--- src/rtl/lumped_delay_line.sv ---
// Four-input per-bit AND delivered after a runtime-programmable lumped latency of 1..MAX_DELAY cycles.
// Build option: define LUMPED_DELAY_HOLD_EN to make out hold the last valid result while out_valid=0.
module lumped_delay_line #(
  parameter int WIDTH       = 4,
  parameter int MAX_DELAY   = 16,
  parameter int RESET_DELAY = 10,
  parameter int DW          = $clog2(MAX_DELAY)
) (
  input  logic             clk,
  input  logic             reset,
  input  logic [WIDTH-1:0] a,
  input  logic [WIDTH-1:0] b,
  input  logic [WIDTH-1:0] c,
  input  logic [WIDTH-1:0] d,
  input  logic             in_valid,
  input  logic [DW-1:0]    delay_sel,
  input  logic             delay_load,
  output logic [WIDTH-1:0] out,
  output logic             out_valid,
  output logic             busy
);

  // Drain counter must hold cur_delay+1, which reaches MAX_DELAY.
  localparam int CW = DW + 1;

  localparam logic [DW-1:0] RESET_CODE = DW'(RESET_DELAY);
  localparam logic [DW-1:0] MAX_CODE   = DW'(MAX_DELAY - 1);

  localparam logic [0:0] ST_RUN   = 1'b0;
  localparam logic [0:0] ST_DRAIN = 1'b1;

  logic [0:0]       state_q, state_d;
  logic [CW-1:0]    cnt_q, cnt_d;
  logic [DW-1:0]    cur_q, cur_d;
  logic [DW-1:0]    pend_q, pend_d;
  logic [WIDTH:0]   sr_q [MAX_DELAY];
  logic [WIDTH-1:0] out_q, out_d;
  logic             out_valid_q, out_valid_d;

  logic [WIDTH-1:0] and_res;
  logic [DW-1:0]    sel_sat;
  logic             accept;
  logic             drain_done;
  logic [WIDTH:0]   tap;

  assign and_res = (a & b) & (c & d);
  assign sel_sat = (delay_sel > MAX_CODE) ? MAX_CODE : delay_sel;
  assign accept  = in_valid & (state_q == ST_RUN);

  always_comb begin
    state_d    = state_q;
    cnt_d      = cnt_q;
    cur_d      = cur_q;
    pend_d     = pend_q;
    drain_done = 1'b0;
    case (state_q)
      ST_RUN: begin
        if (delay_load) begin
          pend_d  = sel_sat;
          cnt_d   = {1'b0, cur_q} + CW'(1);
          state_d = ST_DRAIN;
        end
      end
      ST_DRAIN: begin
        cnt_d = cnt_q - CW'(1);
        if (cnt_q == CW'(1)) begin
          cur_d      = pend_q;
          state_d    = ST_RUN;
          drain_done = 1'b1;
        end
      end
      default: begin
        state_d = ST_RUN;
      end
    endcase
  end

  always_comb begin
    tap         = sr_q[cur_q];
    out_valid_d = tap[WIDTH];
    if (tap[WIDTH]) begin
      out_d = tap[WIDTH-1:0];
    end else begin
`ifdef LUMPED_DELAY_HOLD_EN
      out_d = out_q;
`else
      out_d = '0;
`endif
    end
  end

  // Every valid sample has emerged when the drain completes; clearing the
  // valid bits stops stale deep entries reappearing under a longer delay.
  always_ff @(posedge clk) begin
    if (reset) begin
      state_q     <= ST_RUN;
      cnt_q       <= '0;
      cur_q       <= RESET_CODE;
      pend_q      <= RESET_CODE;
      out_q       <= '0;
      out_valid_q <= 1'b0;
      for (int i = 0; i < MAX_DELAY; i++) begin
        sr_q[i] <= '0;
      end
    end else begin
      state_q     <= state_d;
      cnt_q       <= cnt_d;
      cur_q       <= cur_d;
      pend_q      <= pend_d;
      out_q       <= out_d;
      out_valid_q <= out_valid_d;
      sr_q[0]     <= {accept, and_res};
      for (int i = 1; i < MAX_DELAY; i++) begin
        sr_q[i] <= {sr_q[i-1][WIDTH] & ~drain_done, sr_q[i-1][WIDTH-1:0]};
      end
    end
  end

  assign out       = out_q;
  assign out_valid = out_valid_q;
  assign busy      = (state_q == ST_DRAIN);

endmodule

--- config.mk ---
export PLATFORM = ihp-sg13g2
export DESIGN_NAME = lumped_delay_line
export DESIGN_NICKNAME = d
export VERILOG_FILES = /design/src/rtl/lumped_delay_line.sv
export SDC_FILE = /design/constraint.sdc
export NUM_CORES = 1
export LEC_CHECK = 0
export ABC_CLOCK_PERIOD_IN_PS = 2100
export BUFFER_PORTS_ARGS = -buffer_cell sg13g2_buf_2
export CAP_MARGIN = 15
export CORE_UTILIZATION = 63
export CTS_CLUSTER_DIAMETER = 120
export DETAILED_ROUTE_END_ITERATION = 16
export HOLD_SLACK_MARGIN = 0.15
export PLACE_DENSITY = 0.87
export REMOVE_ABC_BUFFERS = 1
export SLEW_MARGIN = 10
export SYNTH_ARGS = -nofsm -noshare
export SYNTH_HDL_FRONTEND = slang
export SYNTH_SLANG_ARGS = --single-unit
--- constraint.sdc ---
create_clock -name clk -period 2.1 [get_ports clk]
set_clock_uncertainty 0.15 [all_clocks]
set_input_delay 0.42 -clock clk [delete_from_list [all_inputs] [get_ports clk]]
set_output_delay 0.42 -clock clk [all_outputs]
set_load 0.02 [all_outputs]
==> results of run 1 <==
layer usage:
layer	part of all wire [%]	track usage (%)	vias up
Metal3	38	12.9	106
Metal5	0.034	0	-
Metal1	-	-	1571
Metal4	3.6	0.0867	2
Metal2	59	28.5	1464
flip-flops by register name, summed over array words and instances (netlist names), named ones only:
register,flops
out_valid,1
out,4
cnt_q,5
sr_q,80
pend_q,4
busy,1
cur_q,4
synth_stat cells, drive strengths merged, types with 6 or more instances:
master	number
dfrbpq	103
nor2b	67
and2	20
buf	19
mux4	18
nor2	13
mux2	12
nand4	10
a21oi	8
nand2	8
nand2b	8
a221oi	6
logic make-up after synthesis:
logic type	share of synthesized area, %
compound gates	2.36
xor+xnor	0.560
buf+inv	3.94
flops	64.9
mux	11.7
other cells	0.0933
simple gates	16.5
cell type report:
type,instances,share of cell area [%]
Tie cell,103,7.15
Clock inverter,9,0.469
Clock buffer,17,3.75
Timing Repair Buffer,135,17.0
Inverter,5,0.260
Sequential cell,103,48.3
Multi-Input combinational cell,190,23.1
power by group:
group	internal (mW)	switching, mW	total, mW
Sequential	2.66	0.0125	2.67
Combinational	0.0610	0.0737	0.135
Clock	0.589	0.487	1.08
metrics by stage:
step                cell area (µm²)  hold WS [ns]  setup slack, ns  cells
global route                  10500         0.153            0.315    562
floorplan                      8240         0.103            0.537    401
CTS                           10500         0.150            0.478    562
finish                        10500         0.152            0.374    562
detailed placement             8670         0.112            0.511    454
global placement               8670         0.108            0.575    454
path summary, 6_finish.rpt:
| kind | end | depth (start not counted) |
|---|---|---|
| worst min register to register | sr_q[10][0] | 1 |
| worst max-delay path | sr_q[11][1] | 7 |
| worst min-delay path | sr_q[10][0] | 1 |
| worst max register to register | out[0] | 5 |
repair_timing:
action                    in CTS  in global routing
hold endpoints to repair      78                  0
gates resized for setup        0                  0
hold buffers                  82                  0
==> tab_implementation.tex, run 1 <==
\begin{tabular}{lr}
\hline
Metric & Value \\
\hline
\multicolumn{2}{l}{\textbf{Outcome}} \\
\quad Run status & complete, but fails checks \\
\quad Violated checks & fanout limit \\
\multicolumn{2}{l}{\textbf{Clocking}} \\
\quad Clock Sink Count & 103 \\
\quad Clock-pin slew on the worst setup and hold paths & 0.04 ns \\
\quad Number of CTS-inserted buffers & 17 \\
\quad Root Buffer Master & sg13g2\_buf\_4 \\
\quad H-tree depth & 4 \\
\quad Post-CTS setup repair buffer count & 0 \\
\quad TritonCTS clock tree & done \\
\quad Max clock buf depth & 2 \\
\quad Clock latency at the later pin of the worst-skew pair & 0.34 ns \\
\multicolumn{2}{l}{\textbf{Worst setup path}} \\
\quad Critical path start-end classification & in -> reg \\
\quad Critical path startpoint & reset \\
\quad Largest delay share family, worst path & buffers and inverters \\
\quad Biggest fanout along the worst timing path & 8 \\
\quad Worst path bufs/invs & 6 \\
\quad Arrival time of data at the critical path endpoint & 1.80 ns \\
\quad Cell Chain, Critical Path & dlygate4sd3\_1, buf\_2, buf\_1, buf\_1, buf\_1, buf\_1, nor2b\_1 \\
\quad Longest individual stage delay on the worst path & 0.35 ns \\
\quad Endpoint required time on the critical path & 2.17 ns \\
\quad Worst Setup End Kind & register \\
\quad Register-to-register setup slack & 0.53 ns \\
\quad Cell with the largest stage delay on the worst path & sg13g2\_dlygate4sd3\_1 \\
\quad Most frequent cell on the critical path & sg13g2\_buf\_1 \\
\quad Startpoint Class & primary input \\
\multicolumn{2}{l}{\textbf{Run}} \\
\quad Reported max-cap violation count & 0 \\
\multicolumn{2}{l}{\textbf{Synth}} \\
\quad Portion of the post-synthesis area used by sequential elements & 64.9\% \\
\quad Register bit total from synthesis & 103 \\
\quad Primary FF master, synth & sg13g2\_dfrbpq\_1 \\
\quad Cell area after synthesis & 7780 µm² \\
\quad Cell taking the most area after synthesis & sg13g2\_dfrbpq\_1 \\
\quad Post-Syn Instances & 318 \\
\quad Number of distinct library cells after synthesis & 30 \\
\quad Fraction of synthesized cell area taken by the top area cell type & 64.9\% \\
\quad Number of warnings issued by yosys & 1 \\
\quad Post-Synthesis Mean Instance Area & 24.5 µm² \\
\quad Synth area leaders & sg13g2\_dfrbpq\_1 65\%, sg13g2\_mux4\_1 8.8\%, sg13g2\_nor2b\_1 7.7\% \\
\multicolumn{2}{l}{\textbf{Drt}} \\
\quad Iteration count of the initial detailed-routing pass & 4 \\
\quad Antenna violation net count after detailed routing & 0 \\
\quad Wirelength per Cell & 25.8 µm \\
\quad Routed WL & 14,500 µm \\
\quad Metal3 wire length & 5480 µm \\
\quad Vias per cell & 5.59 \\
\quad Number of violations reported at the end of detailed-routing iteration 0 & 232 \\
\quad Metal4 WL post-DR & 519 µm \\
\quad Routed length on Metal2 & 8530 µm \\
\quad Via count & 3,143 \\
\quad DRC violation count after routing & 0 \\
\multicolumn{2}{l}{\textbf{Floorplan}} \\
\quad Die height & 146 µm \\
\quad Full die area & 21,300 µm² \\
\quad Effective utilization at floorplan & 64.3\% \\
\quad FP Rows & 29 \\
\quad Die width & 146 µm \\
\quad Taps Inserted & 0 \\
\quad Total core area & 12,100 µm² \\
\quad Total I/O pin count & 30 \\
\multicolumn{2}{l}{\textbf{Timing}} \\
\quad Max-fanout violation count & 1 \\
\quad Unrepaired setup endpoints after global routing & no \\
\quad Max-slew violations & 0 \\
\quad Highest clock rate & 0.579 GHz \\
\quad Hold Violations, Final & 0 \\
\quad Final setup violation count & 0 \\
\quad Post-route fraction of the period consumed by the critical path & 82.2\% \\
\quad Shortest clock period the worst path allows after layout & 1.73 ns \\
\quad Remaining max-slew budget at the tightest pin & 85.4\% \\
\quad Worst Max-Slew Pin Slew & 0.367 ns \\
\quad Sum of negative setup slack & 0 ns \\
\multicolumn{2}{l}{\textbf{Hold path}} \\
\quad Hold crit path type & reg -> reg \\
\quad Min-Delay Startpoint & sr\_q[9][0] \\
\multicolumn{2}{l}{\textbf{Global routing}} \\
\quad Wire length of the first global-routing pass & 23,300 µm \\
\quad Largest net degree at the start of global routing & 17 \\
\quad Total Routing Usage GR & 9.88\% \\
\quad Total congestion overflow after global routing & 0 \\
\quad Vias in the first global route & 3,290 \\
\quad Antenna violations before repair & 0 \\
\multicolumn{2}{l}{\textbf{Placement}} \\
\quad Port Buffer Count & 29 \\
\quad Estimated wirelength of the detail-placed design & 7870 µm \\
\quad Weighted congestion at the end of routability-driven global placement & 0.506 \\
\multicolumn{2}{l}{\textbf{Power and ir drop}} \\
\quad Peak supply drop & 0.00284 V \\
\quad Lkg Pwr & 199 nW \\
\quad Total power divided by cell area & 372 nW/µm² \\
\quad Total power of the final layout & 3.88 mW \\
\multicolumn{2}{l}{\textbf{Final layout}} \\
\quad Area used by multi-input combinational logic & 2420 µm² \\
\quad Finished Core Util & 86.4\% \\
\quad Leading cell types in the layout, fill and taps excluded & 103 x sg13g2\_dfrbpq\_1, 103 x sg13g2\_tiehi, 82 x sg13g2\_dlygate4sd3\_1 \\
\quad Count of antenna diodes in the layout & 0 \\
\quad Synth-to-Final Area Change & 34.4\% \\
\quad FILL cells & 316 \\
\quad Post-layout net count & 579 \\
\quad Seq. cell area & 5050 µm² \\
\quad Share of final-layout standard cells stronger than drive strength 1 & 9.25\% \\
\hline
\end{tabular}
(Power assumes the default switching activity.)
==> inputs of run 2 (changes only) <==
--- a/config.mk
+++ b/config.mk
@@ -5,14 +5,15 @@
 export SDC_FILE = /design/constraint.sdc
 export NUM_CORES = 1
 export LEC_CHECK = 0
-export ABC_CLOCK_PERIOD_IN_PS = 2100
+export ABC_AREA = 1
+export ABC_CLOCK_PERIOD_IN_PS = 1500
 export BUFFER_PORTS_ARGS = -buffer_cell sg13g2_buf_2
 export CAP_MARGIN = 15
-export CORE_UTILIZATION = 63
+export CORE_UTILIZATION = 53
 export CTS_CLUSTER_DIAMETER = 120
 export DETAILED_ROUTE_END_ITERATION = 16
 export HOLD_SLACK_MARGIN = 0.15
-export PLACE_DENSITY = 0.87
+export PLACE_DENSITY = 0.77
 export REMOVE_ABC_BUFFERS = 1
 export SLEW_MARGIN = 10
 export SYNTH_ARGS = -nofsm -noshare
==> constraint.sdc (replaced) <==
create_clock -name clk -period 1.5 [get_ports clk]
set_clock_uncertainty 0.15 [all_clocks]
set_input_delay 0.3 -clock clk [delete_from_list [all_inputs] [get_ports clk]]
set_output_delay 0.3 -clock clk [all_outputs]
set_load 0.02 [all_outputs]
==> tab_implementation.tex, run 2 <==
\begin{tabular}{lr}
\hline
Metric & Value \\
\hline
\multicolumn{2}{l}{\textbf{Final layout}} \\
\quad FILL cells & 658 \\
\quad Most flop-heavy register & sr\_q \\
\quad Commonest non-fill, non-tap cell in the layout & sg13g2\_tiehi \\
\quad Post-layout net count & 762 \\
\quad Seq. cell area & 5050 µm² \\
\quad Synth-to-Final Area Change & 34.5\% \\
\quad Max reg flops & 80 \\
\quad Final instance area & 10,900 µm² \\
\quad Share of final-layout standard cells stronger than drive strength 1 & 7.65\% \\
\quad Leading cell types in the layout, fill and taps excluded & 103 x sg13g2\_tiehi, 102 x sg13g2\_dfrbpq\_1, 87 x sg13g2\_nand2\_1 \\
\quad Area used by multi-input combinational logic & 2450 µm² \\
\quad Registers with the most flip-flops & sr\_q (80), cnt\_q (5) \\
\quad Count of antenna diodes in the layout & 0 \\
\multicolumn{2}{l}{\textbf{Clocking}} \\
\quad Root Buffer Master & sg13g2\_buf\_4 \\
\quad Clock-pin slew on the worst setup and hold paths & 0.04 ns \\
\quad Clock latency at the later pin of the worst-skew pair & 0.34 ns \\
\quad TritonCTS clock tree & done \\
\quad Max clock buf depth & 2 \\
\quad Number of CTS-inserted buffers & 17 \\
\quad H-tree depth & 4 \\
\quad Clock Sink Count & 103 \\
\multicolumn{2}{l}{\textbf{Floorplan}} \\
\quad Die height & 159 µm \\
\quad FP Rows & 32 \\
\quad Taps Inserted & 0 \\
\quad Effective utilization at floorplan & 54.5\% \\
\quad Total I/O pin count & 30 \\
\quad Full die area & 25,200 µm² \\
\quad Die width & 159 µm \\
\quad Total core area & 14,900 µm² \\
\multicolumn{2}{l}{\textbf{Power and ir drop}} \\
\quad Peak supply drop & 0.00909 V \\
\quad Total power divided by cell area & 504 nW/µm² \\
\quad Lkg Pwr & 323 nW \\
\quad Total power of the final layout & 5.51 mW \\
\multicolumn{2}{l}{\textbf{Global routing}} \\
\quad Total Routing Usage GR & 8.00\% \\
\quad Antenna violations before repair & 0 \\
\quad Wire length of the first global-routing pass & 23,800 µm \\
\quad Total congestion overflow after global routing & 0 \\
\quad Largest net degree at the start of global routing & 17 \\
\quad Vias in the first global route & 3,915 \\
\multicolumn{2}{l}{\textbf{Placement}} \\
\quad Weighted congestion at the end of routability-driven global placement & 0.491 \\
\quad Estimated wirelength of the detail-placed design & 9660 µm \\
\quad Port Buffer Count & 29 \\
\quad Minimum setup slack after placement & 0.0413 ns \\
\quad Placement-stage cell area & 9170 µm² \\
\multicolumn{2}{l}{\textbf{Timing}} \\
\quad Hold Violations, Final & 0 \\
\quad Remaining max-slew budget at the tightest pin & 92.3\% \\
\quad Final setup violation count & 0 \\
\quad Highest clock rate & 0.724 GHz \\
\quad Unrepaired setup endpoints after global routing & no \\
\quad Shortest clock period the worst path allows after layout & 1.38 ns \\
\quad Least setup slack across all paths after layout & 0.119 ns \\
\quad Max-slew violations & 0 \\
\quad Worst Max-Slew Pin Slew & 0.192 ns \\
\quad Post-route fraction of the period consumed by the critical path & 92.1\% \\
\quad Max-fanout violation count & 1 \\
\multicolumn{2}{l}{\textbf{Drt}} \\
\quad Wirelength per Cell & 19.0 µm \\
\quad DRC violation count after routing & 0 \\
\quad Antenna violation net count after detailed routing & 0 \\
\quad Routed length on Metal2 & 8200 µm \\
\quad Iteration count of the initial detailed-routing pass & 6 \\
\quad Vias per cell & 5.04 \\
\quad Metal3 wire length & 5510 µm \\
\quad Metal4 WL post-DR & 424 µm \\
\quad Routed WL & 14,200 µm \\
\quad Number of violations reported at the end of detailed-routing iteration 0 & 383 \\
\quad Via count & 3,754 \\
\multicolumn{2}{l}{\textbf{Worst setup path}} \\
\quad R2R depth & 9 \\
\quad Endpoint required time on the critical path & 1.56 ns \\
\quad Biggest fanout along the worst timing path & 5 \\
\quad Register-to-register setup slack & 0.12 ns \\
\quad Critical path start-end classification & reg -> reg \\
\quad Arrival time of data at the critical path endpoint & 1.44 ns \\
\quad RR Endpoint & out[0] \\
\quad Startpoint Class & register \\
\quad Worst Setup End Kind & register \\
\quad Crit Reg-Reg Startpoint & sr\_q[7][4] \\
\multicolumn{2}{l}{\textbf{Synth}} \\
\quad Portion of the post-synthesis area used by sequential elements & 62.0\% \\
\quad Synth area leaders & sg13g2\_dfrbpq\_1 62\%, sg13g2\_nand2\_1 7.9\%, sg13g2\_nand3\_1 5.6\% \\
\quad Number of distinct library cells after synthesis & 23 \\
\quad Post-Syn Instances & 493 \\
\quad Most frequently used cell type in the post-synthesis netlist & sg13g2\_dfrbpq\_1 \\
\quad Number of warnings issued by yosys & 1 \\
\quad Post-Synthesis Mean Instance Area & 16.5 µm² \\
\quad Primary FF master, synth & sg13g2\_dfrbpq\_1 \\
\quad Cell area after synthesis & 8140 µm² \\
\quad Fraction of synthesized cell area taken by the top area cell type & 62.0\% \\
\quad Commonest cells post-synth & 103 x sg13g2\_dfrbpq\_1, 88 x sg13g2\_nand2\_1, 72 x sg13g2\_inv\_1 \\
\quad Register bit total from synthesis & 103 \\
\quad Cell taking the most area after synthesis & sg13g2\_dfrbpq\_1 \\
\multicolumn{2}{l}{\textbf{Hold path}} \\
\quad Worst-case hold path end point & sr\_q[1][3] \\
\quad Min-Delay Startpoint & sr\_q[0][3] \\
\quad Hold path cells & 2 \\
\quad Hold crit path type & reg -> reg \\
\multicolumn{2}{l}{\textbf{Run}} \\
\quad Reported max-cap violation count & 0 \\
\multicolumn{2}{l}{\textbf{Outcome}} \\
\quad Violated checks & fanout limit \\
\quad Run status & complete, but fails checks \\
\hline
\end{tabular}
-- run 2: how the worst max path moves through the flow --
| stage | start | end | slack, ns |
|---|---|---|---|
| global route | sr_q[7][4] | out[0] | 0.007 |
| floorplan | register | out[0] | -0.16 |
| detailed placement | register | out[0] | 0.04 |
| CTS | register | out[0] | 0.02 |
| global placement | register | out[1] | 0.14 |
| finish | sr_q[7][4] | out[0] | 0.12 |
-- run 2: cell families after synthesis --
logic type | count (synthesis) | synth area share, %
AND/OR/NAND/NOR | 242 | 24.1
flip-flops | 103 | 62.0
buffers and inverters | 95 | 7.85
AO/OA/AOI/OAI | 51 | 5.78
XOR/XNOR | 1 | 0.178
other | 1 | 0.0892
-- run 2: cell type report --
type                    instances  area share, %
flip-flops and latches        103           46.1
multi-input cells             294           22.4
clock inverters                 9          0.448
tie cells                     103           6.83
inverters                      72           3.60
clock buffers                  17           3.58
repair buffers                147           17.0
-- run 2: per-stage QoR --
| stage | instances | TNS, ns | hold slack, ns | utilization, % |
|---|---|---|---|---|
| global placement | 638 | 0 | 0.0995 | 61.4 |
| detailed placement | 638 | 0 | 0.109 | 61.4 |
| finish | 745 | 0 | 0.141 | 73.3 |
| floorplan | 572 | -0.776 | 0.0976 | - |
| global route | 745 | 0 | 0.162 | 73.3 |
| CTS | 745 | 0 | 0.151 | 73.2 |
-- run 2: where the power goes --
part,internal (mW),switching [mW]
clock,0.823,0.652
sequential,3.74,0.0213
combinational,0.105,0.166
-- run 2: critical path, stage by stage, from the launching register on --
cell                  delay [ns]
sg13g2_dfrbpq_1             0.17
sg13g2_dlygate4sd3_1        0.38
sg13g2_inv_1                0.05
sg13g2_nand2_1              0.04
sg13g2_nand2_1              0.06
sg13g2_nand3_1              0.06
sg13g2_nand3_1              0.08
sg13g2_nand2_1              0.05
sg13g2_nand2_1              0.13
sg13g2_nor2b_1              0.08
-- run 2: what timing repair did --
item / CTS / global route
setup buffers: 0 / 0
hold buffers: 81 / 0
setup endpoints to repair: 0 / 4
gates resized for setup: 0 / 5
endpoints found under the hold margin: 77 / 0
-- run 2: metal layers --
| metal | track usage, % | share of wire, % | vias to the layer above |
|---|---|---|---|
| Metal4 | 0.160 | 3.0 | 5 |
| Metal3 | 11.5 | 39 | 97 |
| Metal1 | - | - | 2016 |
| Metal5 | 0 | 0.27 | - |
| Metal2 | 21.6 | 58 | 1636 |
==> inputs of run 3 (changes only) <==
--- a/config.mk
+++ b/config.mk
@@ -14,7 +14,6 @@
 export DETAILED_ROUTE_END_ITERATION = 16
 export HOLD_SLACK_MARGIN = 0.15
 export PLACE_DENSITY = 0.77
-export REMOVE_ABC_BUFFERS = 1
 export SLEW_MARGIN = 10
 export SYNTH_ARGS = -nofsm -noshare
 export SYNTH_HDL_FRONTEND = slang
==> tab_implementation.tex, run 3 (synthesis results as in run 2) <==
\begin{tabular}{lr}
\hline
Metric & Value \\
\hline
\multicolumn{2}{l}{\textbf{Global routing}} \\
\quad Wire length of the first global-routing pass & 24,500 µm \\
\quad Vias in the first global route & 3,868 \\
\quad Total Routing Usage GR & 8.29\% \\
\quad Antenna violations before repair & 0 \\
\quad Total congestion overflow after global routing & 0 \\
\quad Largest net degree at the start of global routing & 17 \\
\multicolumn{2}{l}{\textbf{Drt}} \\
\quad Vias per cell & 4.99 \\
\quad DRC violation count after routing & 0 \\
\quad Number of violations reported at the end of detailed-routing iteration 0 & 221 \\
\quad Metal3 wire length & 5400 µm \\
\quad Iteration count of the initial detailed-routing pass & 4 \\
\quad Via count & 3,749 \\
\quad Routed length on Metal2 & 8530 µm \\
\quad Wirelength per Cell & 19.3 µm \\
\quad Routed WL & 14,500 µm \\
\quad Metal4 WL post-DR & 551 µm \\
\quad Antenna violation net count after detailed routing & 0 \\
\multicolumn{2}{l}{\textbf{Power and ir drop}} \\
\quad Switching Share & 15.2\% \\
\quad Relative contribution of sequential cells to total power & 68.2\% \\
\quad Total power divided by cell area & 499 nW/µm² \\
\quad Total net switching power & 0.841 mW \\
\quad Lkg Pwr & 314 nW \\
\quad Clk pwr share & 26.8\% \\
\quad Peak supply drop & 0.00603 V \\
\quad Int Power & 4.67 mW \\
\quad Gate power share & 5.0\% \\
\multicolumn{2}{l}{\textbf{Outcome}} \\
\quad Run status & complete, but fails checks \\
\quad Violated checks & fanout limit \\
\multicolumn{2}{l}{\textbf{Final layout}} \\
\quad Registers with the most flip-flops & sr\_q (80), cnt\_q (5) \\
\quad Synth-to-Final Area Change & 35.9\% \\
\quad Count of antenna diodes in the layout & 0 \\
\quad FILL cells & 667 \\
\quad Most flop-heavy register & sr\_q \\
\quad Leading cell types in the layout, fill and taps excluded & 103 x sg13g2\_dfrbpq\_1, 103 x sg13g2\_tiehi, 88 x sg13g2\_dlygate4sd3\_1 \\
\quad Final instance area & 11,100 µm² \\
\quad Share of final-layout standard cells stronger than drive strength 1 & 7.19\% \\
\quad Max reg flops & 80 \\
\quad Post-layout net count & 768 \\
\multicolumn{2}{l}{\textbf{Timing}} \\
\quad Post-route fraction of the period consumed by the critical path & 97.4\% \\
\quad Shortest clock period the worst path allows after layout & 1.46 ns \\
\quad Final setup violation count & 0 \\
\quad Sum of negative setup slack & 0 ns \\
\quad Worst Max-Slew Pin Slew & 0.281 ns \\
\quad Max-slew violations & 0 \\
\quad Max-fanout violation count & 1 \\
\quad Hold Violations, Final & 0 \\
\quad Highest clock rate & 0.685 GHz \\
\quad Unrepaired setup endpoints after global routing & no \\
\quad Remaining max-slew budget at the tightest pin & 88.8\% \\
\multicolumn{2}{l}{\textbf{Worst setup path}} \\
\quad Arrival time of data at the critical path endpoint & 1.53 ns \\
\quad Biggest fanout along the worst timing path & 8 \\
\quad Worst Setup End Kind & register \\
\quad Critical path startpoint & reset \\
\quad R2R depth & 5 \\
\quad RR Endpoint & pend\_q[0] \\
\quad Startpoint Class & primary input \\
\quad Register-to-register setup slack & 0.09 ns \\
\quad Critical path start-end classification & in -> reg \\
\quad Endpoint required time on the critical path & 1.57 ns \\
\quad Worst setup path endpoint & pend\_q[0] \\
\quad Crit Reg-Reg Startpoint & busy \\
\multicolumn{2}{l}{\textbf{Floorplan}} \\
\quad FP Rows & 32 \\
\quad Effective utilization at floorplan & 54.5\% \\
\quad Full die area & 25,200 µm² \\
\quad Die width & 159 µm \\
\quad Die height & 159 µm \\
\quad Total I/O pin count & 30 \\
\quad Total core area & 14,900 µm² \\
\quad Taps Inserted & 0 \\
\multicolumn{2}{l}{\textbf{Clocking}} \\
\quad Number of CTS-inserted buffers & 17 \\
\quad Root Buffer Master & sg13g2\_buf\_4 \\
\quad H-tree depth & 4 \\
\quad Clock-pin slew on the worst setup and hold paths & 0.04 ns \\
\quad Max clock buf depth & 2 \\
\quad Clock Sink Count & 103 \\
\quad Clock latency at the later pin of the worst-skew pair & 0.33 ns \\
\quad TritonCTS clock tree & done \\
\multicolumn{2}{l}{\textbf{Placement}} \\
\quad Weighted congestion at the end of routability-driven global placement & 0.528 \\
\quad Estimated wirelength of the detail-placed design & 9340 µm \\
\quad Placement-stage cell area & 9170 µm² \\
\quad Port Buffer Count & 29 \\
\multicolumn{2}{l}{\textbf{Hold path}} \\
\quad Min-Delay Startpoint & sr\_q[14][3] \\
\quad Hold crit path type & reg -> reg \\
\multicolumn{2}{l}{\textbf{Run}} \\
\quad Reported max-cap violation count & 0 \\
\hline
\end{tabular}
[run 3: cell types whose count changed in the layout (fill, tap and decap cells not counted)]
cell	delta
sg13g2_dfrbpq_2	-1
sg13g2_dfrbpq_1	+1
sg13g2_dlygate4sd3_1	+7
sg13g2_inv_1	+1
sg13g2_buf_8	+1
sg13g2_buf_2	-2
sg13g2_inv_2	-1
[run 3: power by group through the flow]
| stage | clock network, mW | logic, mW | registers [mW] |
|---|---|---|---|
| after floorplan | 0 | 0.166 | 3.80 |
| after global placement | 0 | 0.221 | 3.80 |
| after detailed placement | 0 | 0.228 | 3.80 |
| after CTS | 1.51 | 0.263 | 3.76 |
| after global routing | 1.62 | 0.310 | 3.76 |
| final | 1.48 | 0.276 | 3.76 |
[run 3: repair_timing]
item,CTS,global route
gates resized for setup,0,2
hold endpoints to repair,84,0
setup buffers,0,0
hold buffers,88,0
setup endpoints to repair,0,3
[run 3: cell type report]
type | count | area, µm² | share of cell area [%]
clock inverter | 9 | 49.0 | 0.443
inverter | 72 | 392 | 3.54
multi-input combinational | 294 | 2450 | 22.1
tie | 103 | 748 | 6.76
clock buffer | 17 | 392 | 3.54
timing repair buffer | 153 | 1980 | 17.9
sequential | 103 | 5050 | 45.6
[run 3: through the flow]
stage                     setup slack (ns)  utilization, %  power (mW)  std cells  hold slack, ns
final                               0.0391            74.1        5.52        751           0.141
after CTS                           0.0843            74.1        5.54        751           0.150
after global placement               0.242            61.5        4.02        637           0.102
after detailed placement             0.193            61.5        4.03        637           0.107
after floorplan                      0.277               -        3.97        595          0.0986
after global routing               0.00764            74.1        5.69        751           0.167
[run 3: worst max-delay path: stages]
cell                  delay (ns)
sg13g2_dlygate4sd3_1        0.36
sg13g2_buf_2                0.13
sg13g2_inv_1                0.19
sg13g2_o21ai_1              0.09
sg13g2_a21oi_1              0.07
sg13g2_dlygate4sd3_1        0.38
[run 3: worst min path at each step]
stage	to	slack, ns	cells after the start
finish	sr_q[15][3]	0.14	1
global route	sr_q[15][3]	0.17	1
CTS	sr_q[15][3]	0.15	1
detailed placement	sr_q[6][1]	0.11	2
global placement	sr_q[7][3]	0.10	2
floorplan	sr_q[13][0]	0.1	2
[run 3: metal layers]
layer	track usage [%]	vias to the layer above	part of all wire (%)
Metal5	0	-	0.14
Metal4	0	3	3.8
Metal3	11.0	109	37
Metal2	23.7	1616	59
Metal1	-	2021	-
